## src/rtl/pic_exec_core.sv

```systemverilog
// Execute stage of the 8-bit PIC-style core.
// Decodes the instruction, selects the ALU B operand (file f or literal k),
// computes the 8-bit result from W and B, and holds the C/Z flags.
module pic_exec_core (
  input  logic       clk,
  input  logic       reset,
  input  logic [7:0] inst_reg,
  input  logic [7:0] f,
  input  logic [7:0] k,
  input  logic [7:0] w,
  output logic [7:0] ans,
  output logic       d,
  output logic       carry,
  output logic       zero,
  output logic [3:0] inst,
  output logic [2:0] bit_number,
  output logic       switch_a_m,
  output logic [7:0] b
);

  typedef enum logic [3:0] {
    OP_ADD   = 4'h0, OP_SUB  = 4'h1, OP_AND  = 4'h2, OP_IOR   = 4'h3,
    OP_XOR   = 4'h4, OP_COM  = 4'h5, OP_CLR  = 4'h6, OP_MOV   = 4'h7,
    OP_INC   = 4'h8, OP_DEC  = 4'h9, OP_RLF  = 4'hA, OP_RRF   = 4'hB,
    OP_SWAP  = 4'hC, OP_BCF  = 4'hD, OP_BSF  = 4'hE, OP_PASSW = 4'hF
  } alu_op_e;

  alu_op_e    op;
  logic [7:0] res;
  logic [8:0] sum9;
  logic [7:0] mask;
  logic       carry_d, carry_q;
  logic       zero_d, zero_q;

  // inst_reg[0] carries no meaning for the execute stage
  logic       unused_inst_bit;
  assign unused_inst_bit = inst_reg[0];

  // Instruction decode: ALU op, destination and B-operand select
  always_comb begin
    op         = OP_MOV;
    d          = inst_reg[1];
    switch_a_m = 1'b0;
    bit_number = inst_reg[3:1];
    unique case (inst_reg[7:6])
      2'b00: begin
        unique case (inst_reg[5:2])
          4'b0000: begin op = OP_PASSW; d = 1'b1; end // MOVWF
          4'b0001: op = OP_CLR;
          4'b0010: op = OP_SUB;
          4'b0011: op = OP_DEC;
          4'b0100: op = OP_IOR;
          4'b0101: op = OP_AND;
          4'b0110: op = OP_XOR;
          4'b0111: op = OP_ADD;
          4'b1000: op = OP_MOV;
          4'b1001: op = OP_COM;
          4'b1010: op = OP_INC;
          4'b1011: op = OP_DEC;
          4'b1100: op = OP_RRF;
          4'b1101: op = OP_RLF;
          4'b1110: op = OP_SWAP;
          default: op = OP_INC;
        endcase
      end
      2'b01: begin
        d = 1'b1;
        unique case (inst_reg[5:4])
          2'b00:   op = OP_BCF;
          2'b01:   op = OP_BSF;
          default: op = OP_MOV; // bit tests just read the file
        endcase
      end
      2'b10: begin // call/goto: W passes through untouched
        op         = OP_PASSW;
        d          = 1'b0;
        switch_a_m = 1'b1;
      end
      default: begin
        d          = 1'b0;
        switch_a_m = 1'b1;
        casez (inst_reg[5:2])
          4'b0???: op = OP_MOV;
          4'b1000: op = OP_IOR;
          4'b1001: op = OP_AND;
          4'b1010: op = OP_XOR;
          4'b1011: op = OP_PASSW;
          4'b110?: op = OP_SUB;
          default: op = OP_ADD;
        endcase
      end
    endcase
  end

  assign inst = op;
  assign b    = switch_a_m ? k : f;
  assign mask = 8'h01 << bit_number;
  assign sum9 = {1'b0, w} + {1'b0, b};

  // ALU result and next-state flags; flags hold unless the op defines them
  always_comb begin
    res     = 8'h00;
    carry_d = carry_q;
    zero_d  = zero_q;
    unique case (op)
      OP_ADD:   begin res = sum9[7:0]; carry_d = sum9[8]; end
      OP_SUB:   begin res = b - w;     carry_d = (b >= w); end
      OP_AND:   res = w & b;
      OP_IOR:   res = w | b;
      OP_XOR:   res = w ^ b;
      OP_COM:   res = ~b;
      OP_CLR:   res = 8'h00;
      OP_MOV:   res = b;
      OP_INC:   res = b + 8'h01;
      OP_DEC:   res = b - 8'h01;
      OP_RLF:   begin res = {b[6:0], carry_q}; carry_d = b[7]; end
      OP_RRF:   begin res = {carry_q, b[7:1]}; carry_d = b[0]; end
      OP_SWAP:  res = {b[3:0], b[7:4]};
      OP_BCF:   res = b & ~mask;
      OP_BSF:   res = b | mask;
      default:  res = w;
    endcase
    unique case (op)
      OP_ADD, OP_SUB, OP_AND, OP_IOR, OP_XOR, OP_COM, OP_CLR, OP_MOV,
      OP_INC, OP_DEC: zero_d = (res == 8'h00);
      default: ;
    endcase
  end

  assign ans   = reset ? 8'h00 : res;
  assign carry = carry_q;
  assign zero  = zero_q;

  // Flag registers with synchronous reset
  always_ff @(posedge clk) begin
    if (reset) begin
      carry_q <= 1'b0;
      zero_q  <= 1'b0;
    end else begin
      carry_q <= carry_d;
      zero_q  <= zero_d;
    end
  end

endmodule

```

## config.mk

```make
export PLATFORM = asap7
export DESIGN_NAME = pic_exec_core
export DESIGN_NICKNAME = d
export VERILOG_FILES = /design/src/rtl/pic_exec_core.sv
export SDC_FILE = /design/constraint.sdc
export NUM_CORES = 1
export LEC_CHECK = 0
export BUFFER_PORTS_ARGS = -buffer_cell BUFx2_ASAP7_75t_R
export CAP_MARGIN = 10
export CORE_UTILIZATION = 30
export CORNER = TC
export DETAILED_ROUTE_END_ITERATION = 10
export GPL_TIMING_DRIVEN = 0
export PLACE_DENSITY_LB_ADDON = 0.12
export SYNTH_ARGS = -nofsm -noshare
export SYNTH_HDL_FRONTEND = slang
export SYNTH_SLANG_ARGS = --single-unit
```

## constraint.sdc

```tcl
# times in ps, capacitances in fF
create_clock -name clk -period 1010 [get_ports clk]
set_input_delay 151.5 -clock clk [delete_from_list [all_inputs] [get_ports clk]]
set_output_delay 151.5 -clock clk [all_outputs]
set_load 2 [all_outputs]
```

==> reports/metrics.cfg, run 1 <==
[routing]
routed_via_density = 7.95
drt-m2-wl_um = 538
vias = 4220
firstDrtPassIters = 4
wl_um = 1460
ant_nets = 0
wl_m3_um = 723
wl_m4_um = 163
wire_per_inst_um = 2.75
drc = 0
first_iter_violations = 111

[timing]
drv_slew = 0
fmaxAchievable_mhz = 1140
hold_viol = 0
fin_skew_ps = 0.208
setup_violations = 0
period_needed_ps = 875
rsz0062_at_grt = no
finalCritPeriodShare = 0.867
slew_headroom = 0.674
tns_ps = 0
hold_slack_ps = 74.5
tightest_slew_ps = 104

[floorplanning]
coreArea_sq_um = 136
dieWidth_um = 13.8
die_h_um = 13.8
start_util = 0.306
pin_count = 61
die_area_sq_um = 190
rows = 43

[finish]
insertedDiodeCount = 0
nets = 490
drive_gt1_frac = 0.418
syn_to_final_growth_pct = 16.6
fillers = 734

[global_routing]
grt_start_max_net_pins = 12
grt-ovfl-total = 0
grt_pass1_wl_um = 2190
grt_use_total = 0.0902
grt_pass1_vias = 3856

[setup_path]
crit_path_max_fanout = 10
r2r_setup_slack_ps = 726
arrival_ps = 724
cpMostUsedCell = FAx1
cp.required_ps = 859
path_cells = BUFx2 -> BUFx12f -> AND2x2 -> AOI21x1 -> INVx3 -> NAND2x1 -> FAx1 -> INVx1 -> FAx1 -> INVx1 -> FAx1 -> FAx1 -> INVx1 -> FAx1 -> INVx1 -> FAx1 -> INVx1 -> AO21x1 -> OR4x1 -> NOR3x1 -> AO32x1 -> NOR2x1 -> BUFx2
endpoint_kind = output port
crit_slowest_cell = FAx1
cp-start-kind = primary input
cpPeakStageDelay_ps = 55
criticalPathCategory = in2out

[job]
maxCapViolations = 0

[power]
p_leak_nw = 38.0
pwr-share-clk = 0.099
p_switching_mw = 0.0326
p_comb_frac = 0.861
p_int_mw = 0.0323
powerDensity_nw_per_um2 = 1340
pwr-share-seq = 0.040
peakVddDrop_mv = 0.382
netSwitchingFraction = 0.502

[yosys]
synthTopCellsByArea = XNOR2x2 (5.8%), AO21x1 (5.5%), NAND2x1 (5.1%)
synth_area_per_cell_sq_um = 0.108
synth_seq_cells = 2
synth_warnings = 1
synth_area_sq_um = 41.6
synth_cells = 386
yosysTopAreaCellShare = 0.0579
ys_types = 50
synth_seq_area_share = 0.0140
yosysTopAreaCell = XNOR2x2
syn_nets = 429
dominantRegCellSynth = DFFHQNx1
synthArstFlopShare = 0

[clock_tree]
clock-sinks = 2
ctsHoldBuffers = 0
root_buffer = BUFx4
clkSlewWorstSetupHoldPaths_ps = 9
cts_max_path_buffers = 2
cts_tree = done
htree_levels = 1
cts_resized = 0
cts_buffers = 3
cts_setup_buffers = 0
clock_latency_ps = 43

[placement]
gp_congestion = 0.631
port_buffers = 56
dp_hpwl_um = 1150

[hold_path]
holdCritPathClass = reg2reg

[status]
outcome = completed

-- power by group through the flow --
stage / Sequential (mW) / Combinational [mW] / Clock [mW]
after floorplan: 0.00265 / 0.0436 / 0
after global placement: 0.00265 / 0.0559 / 0
after detailed placement: 0.00265 / 0.0558 / 0
after CTS: 0.00260 / 0.0559 / 0.00648
after global routing: 0.00261 / 0.0584 / 0.00670
final: 0.00260 / 0.0559 / 0.00643
-- layer usage --
layer | share of wire | global-route usage
M2 | 0.37 | 0.213
M3 | 0.50 | 0.189
M4 | 0.11 | 0.0199
M5 | 0.021 | 0.0117
M6 | 0.0014 | 0
M7 | 0 | 0
-- critical path: cells and delay by family --
family          cells  cell delay, ps
fa+ha+maj           6             186
compound gates      3              81
buf+inv             9             189
simple gates        5             111
-- registers in the layout (all words and copies together) (netlist names) --
signal	count
carry	1
zero	1
-- worst paths after layout --
kind,from,end,depth (start not counted)
hold / removal,zero$_SDFFE_PP0P_,zero$_SDFFE_PP0P_,3
hold reg to reg,zero$_SDFFE_PP0P_,zero$_SDFFE_PP0P_,3
setup / recovery,inst_reg[7],ans[6],23
setup reg to reg,carry$_SDFFE_PP0P_,zero$_SDFFE_PP0P_,7
-- stage by stage --
step                power, mW   util  instance area [sq um]  cells  worst slack (ps)
finish                 0.0650  0.356                   48.5    531               135
detailed placement     0.0585  0.354                   48.2    528               136
global placement       0.0585  0.354                   48.2    528               133
CTS                    0.0650  0.356                   48.5    531               132
global route           0.0677  0.356                   48.5    531               108
floorplan              0.0462      -                   41.6    386               234
-- cells in the mapped netlist (all sizes together), types with 6 or more instances --
cell type	count
AND2	17
AND3	19
AND4	12
AND5	6
AO21	26
AO22	13
AO221	14
AO222	6
AO32	11
AOI21	15
AOI211	8
BUF	35
FA	9
INV	48
NAND2	24
NOR2	17
OA21	16
OA211	10
OAI21	7
OR3	11
OR4	15
XNOR2	15
-- layout make-up --
cell class,count,area [sq um],share of cell area
plain buffers,35,3.34,0.0689
clock buffers,3,0.306,0.00632
inverters,48,2.33,0.0481
multi-input cells,301,35.3,0.729
flip-flops and latches,2,0.583,0.0120
well taps,86,2.51,0.0517
repair buffers,56,4.08,0.0842
-- kinds of logic (layout without fill, tap and decap cells) --
| logic type | after synthesis | after routing | synth area share |
|---|---|---|---|
| buffers and inverters | 83 | 142 | 0.136 |
| AOI/OAI and AO/OA | 140 | 140 | 0.424 |
| DFF | 2 | 2 | 0.0140 |
| adders and majority gates | 14 | 14 | 0.0600 |
| and+or+nand+nor | 131 | 131 | 0.304 |
| xor gates and xnor gates | 16 | 16 | 0.0617 |
-- cells in the final DEF, fill, tap and decap left out, types with 2 or more instances in the layout --
master    netlist  layout
AOI22x1         5       5
AO31x2          2       2
AOI211x1        8       8
AO32x1         11      11
XNOR2x2        15      15
AO21x1         26      26
OR4x1          14      14
BUFx2          23      79
OA21x2         16      16
AO222x2         6       6
OR5x1           2       2
AND4x2          2       2
AO22x1         13      13
INVx1          41      41
OR2x2           3       3
MAJx2           5       5
OA31x2          2       2
OAI21x1         7       7
NOR3x1          4       4
OA211x2        10      10
BUFx4           0       3
DFFHQNx1        2       2
FAx1            9       9
OR3x1          11      11
AND5x1          6       6
BUFx6f          2       2
AOI21x1        15      15
NAND2x1        24      24
BUFx4f          4       4
BUFx12f         2       2
BUFx3           3       3
NOR2x1         16      16
AND3x1         18      18
INVx2           4       4
AO221x1        14      14
AND4x1         10      10
OA22x2          2       2
AND2x2         16      16
No activity file was read; power rests on OpenSTA's default activity.
==> run 2, diff against run 1 <==
PLACE_DENSITY = 0.52   (was unset)
PLACE_DENSITY_LB_ADDON = unset   (was 0.12)
==> run 2 against run 1 <==
Net effect:
- sequential share of layout area stayed put
- non-clock buffer count stayed put
- clock power is 0.9% higher
- hold slack worse by 1.1 ps
- global-route usage is 0.46 points lower
- wire length is 4.8% lower
- clock skew is 0.20 ps lower
- setup slack better by 3.7 ps
- sequential cell count stayed put
- via count is 2.7% higher
- highest routed layer is now M5
- power is 0.23% lower
- count of clock-buffer cells in the layout stayed put
==> reports/metrics.cfg, run 2 (same netlist as run 1, synthesis figures left out) <==
[setup_path]
cp.required_ps = 859  ; about the same
cp_top_family = buffers and inverters
setup.worst_path.start = inst_reg[7]
arrival_ps = 720  ; -4 ps
endpoint_kind = output port
crit_slowest_cell = FAx1
cpMostUsedCell = FAx1
criticalPathCategory = in2out
crit_path_max_fanout = 10  ; unchanged
cp.buffers_inverters = 9  ; unchanged
r2r_setup_slack_ps = 729  ; +3 ps
reg2reg_depth = 7  ; unchanged
cp_num_cells = 23  ; unchanged
cpPeakStageDelay_ps = 54  ; about the same
worstReg2RegStart = carry$_SDFFE_PP0P_
path_cells = BUFx2 -> BUFx12f -> AND2x2 -> AOI21x1 -> INVx3 -> NAND2x1 -> FAx1 -> INVx1 -> FAx1 -> INVx1 -> FAx1 -> FAx1 -> INVx1 -> FAx1 -> INVx1 -> FAx1 -> INVx1 -> AO21x1 -> OR4x1 -> NOR3x1 -> AO32x1 -> NOR2x1 -> BUFx2
cp-start-kind = primary input
worstSetupEndpoint = ans[6]
reg2reg_to = zero$_SDFFE_PP0P_

[floorplanning]
coreArea_sq_um = 136  ; unchanged
start_util = 0.306  ; unchanged
pin_count = 61  ; unchanged
dieWidth_um = 13.8  ; unchanged
rows = 43  ; unchanged
die_area_sq_um = 190  ; unchanged
die_h_um = 13.8  ; unchanged

[clock_tree]
clock-sinks = 2  ; unchanged
cts_max_path_buffers = 2  ; unchanged
ctsHoldBuffers = 0  ; unchanged
root_buffer = BUFx4
htree_levels = 1  ; unchanged
cts_tree = done
clkSlewWorstSetupHoldPaths_ps = 9  ; about the same
clock_latency_ps = 43  ; about the same
cts_buffers = 3  ; unchanged
cts_setup_buffers = 0  ; unchanged
cts_resized = 0  ; unchanged

[routing]
wl_m4_um = 174  ; +6.7%
ant_nets = 0  ; unchanged
routed_via_density = 8.16  ; +2.7%
first_iter_violations = 135  ; +22%
drt-m2-wl_um = 557  ; +3.5%
wl_um = 1390  ; -4.8%
wire_per_inst_um = 2.62  ; -4.8%
wl_m3_um = 637  ; -12%
firstDrtPassIters = 4  ; unchanged
drc = 0  ; unchanged
vias = 4335  ; +2.7%

[timing]
setup_violations = 0  ; unchanged
tightest_slew_ps = 104  ; +0.0787 ps
worst_slack_ps = 138  ; +3.71 ps
fmaxAchievable_mhz = 1150  ; +0.43%
fin_skew_ps = 0.0101  ; -0.198 ps
drv_slew = 0  ; unchanged
period_needed_ps = 872  ; -3.71 ps
finalCritPeriodShare = 0.863  ; -0.00367
rsz0062_at_grt = no
tns_ps = 0  ; unchanged
hold_viol = 0  ; unchanged
slew_headroom = 0.674  ; about the same

[finish]
nets = 490  ; unchanged
drive_gt1_frac = 0.418  ; unchanged
multi_input_area_sq_um = 35.3  ; unchanged
insertedDiodeCount = 0  ; unchanged
seq_area_sq_um = 0.583  ; unchanged
final_cell_area_sq_um = 48.5  ; unchanged
final_common_cell = BUFx2
fin_util = 0.356  ; unchanged
syn_to_final_growth_pct = 16.6  ; unchanged
layout_common_cells = BUFx2 (79), INVx1 (41), AO21x1 (26)
fillers = 721  ; -1.8%

[job]
maxCapViolations = 0  ; unchanged

[global_routing]
grt_pass1_vias = 3787  ; -1.8%
grt_use_total = 0.0857  ; -0.00458
grt-ovfl-total = 0  ; unchanged
grt_pass1_wl_um = 2100  ; -4.1%
grt_start_max_net_pins = 12  ; unchanged

[power]
p_leak_nw = 38.0  ; unchanged
powerDensity_nw_per_um2 = 1340  ; -0.23%
peakVddDrop_mv = 0.306  ; -20%
total_power_mw = 0.0648  ; -0.23%

[placement]
placed_area_sq_um = 48.2  ; unchanged
dp_hpwl_um = 1110  ; -3.2%
gp_congestion = 0.625  ; -0.98%
port_buffers = 56  ; unchanged
place_worst_setup_slack_ps = 140  ; +4.18 ps

[hold_path]
holdCritPathClass = reg2reg

[status]
outcome = completed

-- run 2: cell counts in the layout (fill, tap and decap cells not counted) --
Identical to the previous run, type by type.
-- run 2: worst min-delay path by stage --
stage | from | end | slack, ps | cells past startpoint
after floorplan | zero$_SDFFE_PP0P_ | zero$_SDFFE_PP0P_ | 71 | 3
after detailed placement | zero$_SDFFE_PP0P_ | zero$_SDFFE_PP0P_ | 74 | 3
after global placement | zero$_SDFFE_PP0P_ | zero$_SDFFE_PP0P_ | 74 | 3
final | zero$_SDFFE_PP0P_ | zero$_SDFFE_PP0P_ | 73 | 3
after CTS | zero$_SDFFE_PP0P_ | zero$_SDFFE_PP0P_ | 74 | 3
after global routing | zero$_SDFFE_PP0P_ | zero$_SDFFE_PP0P_ | 77 | 3
-- run 2: worst min-delay path: stages (launching register included) --
cell      delay [ps]
DFFHQNx1          50
OR4x1             17
INVx1              6
AO31x2            12
-- run 2: report_power, final --
part	internal (mW)	leakage (nW)	switching [mW]	total, mW
sequential	0.00257	0.441	0.0000318	0.00260
clock	0.00524	0.358	0.00125	0.00649
combinational	0.0245	37.2	0.0312	0.0557
total	0.0323	38.0	0.0324	0.0648
-- run 2: layout make-up --
type,instances,area share
Tap cell,86,0.0517
Inverter,48,0.0481
Buffer,35,0.0689
Timing Repair Buffer,56,0.0842
Multi-Input combinational cell,301,0.729
Clock buffer,3,0.00632
Sequential cell,2,0.0120
-- run 2: stage by stage --
stage               std cells  hold WS, ps
global route              531         77.3
detailed placement        528         74.3
finish                    531         73.4
floorplan                 386         71.0
CTS                       531         74.1
global placement          528         73.6
-- run 2: metal layers --
layer | share of wire | global-route usage
M3 | 0.46 | 0.160
M2 | 0.40 | 0.221
M6 | 0 | 0
M7 | 0 | 0
M4 | 0.13 | 0.0249
M5 | 0.014 | 0.00908
==> run 3, diff against run 2 <==
BUFFER_PORTS_ARGS = -buffer_cell BUFx4_ASAP7_75t_R   (was -buffer_cell BUFx2_ASAP7_75t_R)
SLEW_MARGIN = 25   (was unset)
==> run 3 against run 2 <==
Net effect:
- wire length grew 0.58%
- cell count is the same
- register-to-register slack is essentially flat
- maximum frequency shrank 0.62%
- hold slack gained 1.2 ps
- non-clock buffer count is the same
- die area is the same
- sequential power is essentially flat
- via count shrank 1.7%
- utilization grew 1.2 points
- largest cell class unchanged
==> reports/metrics.cfg, run 3 (same netlist as run 1, synthesis figures left out) <==
[timing]
setup_violations = 0  ; unchanged
tns_ps = 0  ; unchanged
fin_skew_ps = 0.0427  ; +0.0326 ps
fmaxAchievable_mhz = 1140  ; -0.62%
finalCritPeriodShare = 0.868  ; +0.00540
period_needed_ps = 877  ; +5.46 ps
tightest_slew_ps = 105  ; +0.250 ps
slew_headroom = 0.673  ; -0.000781
drv_slew = 0  ; unchanged
hold_slack_ps = 74.6  ; +1.17 ps
hold_viol = 0  ; unchanged
rsz0062_at_grt = no

[floorplanning]
rows = 43  ; unchanged
die_h_um = 13.8  ; unchanged
pin_count = 61  ; unchanged
dieWidth_um = 13.8  ; unchanged
die_area_sq_um = 190  ; unchanged
coreArea_sq_um = 136  ; unchanged
start_util = 0.306  ; unchanged

[power]
p_comb_frac = 0.866  ; +0.006
pwr-share-clk = 0.096  ; -0.004
powerDensity_nw_per_um2 = 1350  ; +0.71%
p_leak_nw = 41.1  ; +8.2%
netSwitchingFraction = 0.480  ; -0.0206
p_switching_mw = 0.0324  ; -0.19%
p_int_mw = 0.0351  ; +8.4%
total_power_mw = 0.0675  ; +4.1%
pwr-share-seq = 0.039  ; about the same
peakVddDrop_mv = 0.277  ; -9.5%

[routing]
wl_um = 1400  ; +0.58%
ant_nets = 0  ; unchanged
wl_m4_um = 186  ; +6.9%
routed_via_density = 8.02  ; -1.7%
wl_m3_um = 644  ; +1.1%
vias = 4260  ; -1.7%
wire_per_inst_um = 2.63  ; +0.58%
drt-m2-wl_um = 542  ; -2.7%
drc = 0  ; unchanged
first_iter_violations = 138  ; +2.2%
firstDrtPassIters = 4  ; unchanged

[placement]
dp_hpwl_um = 1120  ; +0.46%
gp_congestion = 0.625  ; about the same
post-place-cells = 528  ; unchanged
port_buffers = 56  ; unchanged

[setup_path]
cpPeakStageDelay_ps = 44  ; -10 ps
arrival_ps = 725  ; +5 ps
cp_num_cells = 23  ; unchanged
cp.buffers_inverters = 9  ; unchanged
cp_top_family = buffers and inverters
path_cells = BUFx4 -> BUFx12f -> AND2x2 -> AOI21x1 -> INVx3 -> NAND2x1 -> FAx1 -> INVx1 -> FAx1 -> INVx1 -> FAx1 -> FAx1 -> INVx1 -> FAx1 -> INVx1 -> FAx1 -> INVx1 -> AO21x1 -> OR4x1 -> NOR3x1 -> AO32x1 -> NOR2x1 -> BUFx4
reg2reg_to = zero$_SDFFE_PP0P_
cpMostUsedCell = FAx1
setup.worst_path.start = inst_reg[7]
reg2reg_depth = 7  ; unchanged
cp-start-kind = primary input
cp.required_ps = 859  ; about the same
crit_path_max_fanout = 10  ; unchanged
criticalPathCategory = in2out
crit_slowest_cell = OR4x1
endpoint_kind = output port
worstReg2RegStart = carry$_SDFFE_PP0P_
r2r_setup_slack_ps = 729  ; about the same
worstSetupEndpoint = ans[6]

[finish]
final_cell_count_no_fill = 531  ; unchanged
drive_gt1_frac = 0.418  ; unchanged
insertedDiodeCount = 0  ; unchanged
seq_area_sq_um = 0.583  ; unchanged
multi_input_area_sq_um = 35.3  ; unchanged
fillers = 732  ; +1.5%
final_common_cell = BUFx4
syn_to_final_growth_pct = 20.5
nets = 490  ; unchanged
fin_util = 0.368  ; +0.0120
layout_common_cells = BUFx4 (59), INVx1 (41), AO21x1 (26)

[clock_tree]
clkSlewWorstSetupHoldPaths_ps = 9  ; about the same
cts_max_path_buffers = 2  ; unchanged
htree_levels = 1  ; unchanged
cts_buffers = 3  ; unchanged
cts_tree = done
cts_resized = 0  ; unchanged
cts_setup_buffers = 0  ; unchanged
ctsHoldBuffers = 0  ; unchanged
clock_latency_ps = 43  ; about the same
clock-sinks = 2  ; unchanged
root_buffer = BUFx4

[global_routing]
grt_use_total = 0.0867  ; +0.00109
grt-ovfl-total = 0  ; unchanged
grt_start_max_net_pins = 12  ; unchanged
grt_pass1_vias = 3795  ; +0.21%
grt_pass1_wl_um = 2120  ; +0.95%

[hold_path]
holdCritPathClass = reg2reg

[job]
maxCapViolations = 0  ; unchanged

[status]
outcome = completed

==> run 3: changes by cell type in the layout (fill, tap and decap cells not counted) <==
cell / previous run / this run
BUFx4: 3 / 59
BUFx2: 79 / 23
==> run 3: routing by layer <==
layer  global-route usage  vias to the layer above  share of wire
M6                      0                        0              0
M1                      -                     1547              -
M2                  0.217                     2318           0.39
M7                      0                        -              0
M5                0.00994                        0          0.016
M4                 0.0280                       31           0.13
M3                  0.165                      364           0.46
==> run 3: per-stage QoR <==
step                cell area (sq um)  worst slack, ps
floorplan                        41.6              234
global placement                 49.8              131
detailed placement               49.8              135
CTS                              50.1              132
global route                     50.1              104
finish                           50.1              133
==> run 3: power groups by stage <==
stage	logic (mW)	clock network [mW]	registers (mW)
after global placement	0.0581	0	0.00265
after detailed placement	0.0582	0	0.00265
after global routing	0.0610	0.00684	0.00261
final	0.0584	0.00647	0.00260
after CTS	0.0583	0.00654	0.00260
after floorplan	0.0436	0	0.00265
==> run 3: cell type report <==
type	count	share of cell area
buffer	35	0.0666
clock buffer	3	0.00611
inverter	48	0.0466
multi-input combinational	301	0.705
sequential	2	0.0116
tap	86	0.0501
timing repair buffer	56	0.114
==> run 3: worst min path at each step <==
stage | from | to | slack (ps) | cells past startpoint
4_1_cts | zero$_SDFFE_PP0P_ | zero$_SDFFE_PP0P_ | 75 | 3
2_1_floorplan | zero$_SDFFE_PP0P_ | zero$_SDFFE_PP0P_ | 71 | 3
3_3_place_gp | zero$_SDFFE_PP0P_ | zero$_SDFFE_PP0P_ | 73 | 3
3_5_place_dp | zero$_SDFFE_PP0P_ | zero$_SDFFE_PP0P_ | 74 | 3
6_report | zero$_SDFFE_PP0P_ | zero$_SDFFE_PP0P_ | 75 | 3
5_1_grt | zero$_SDFFE_PP0P_ | zero$_SDFFE_PP0P_ | 77 | 3
==> run 3: worst reg2reg max path, stage by stage (launching register included) <==
cell and delay [ps]:
DFFHQNx1 48, INVx1 17, AO222x2 46, OR4x1 36, OR3x1 36, AOI211x1 18, AND5x1 45, AO31x2 23
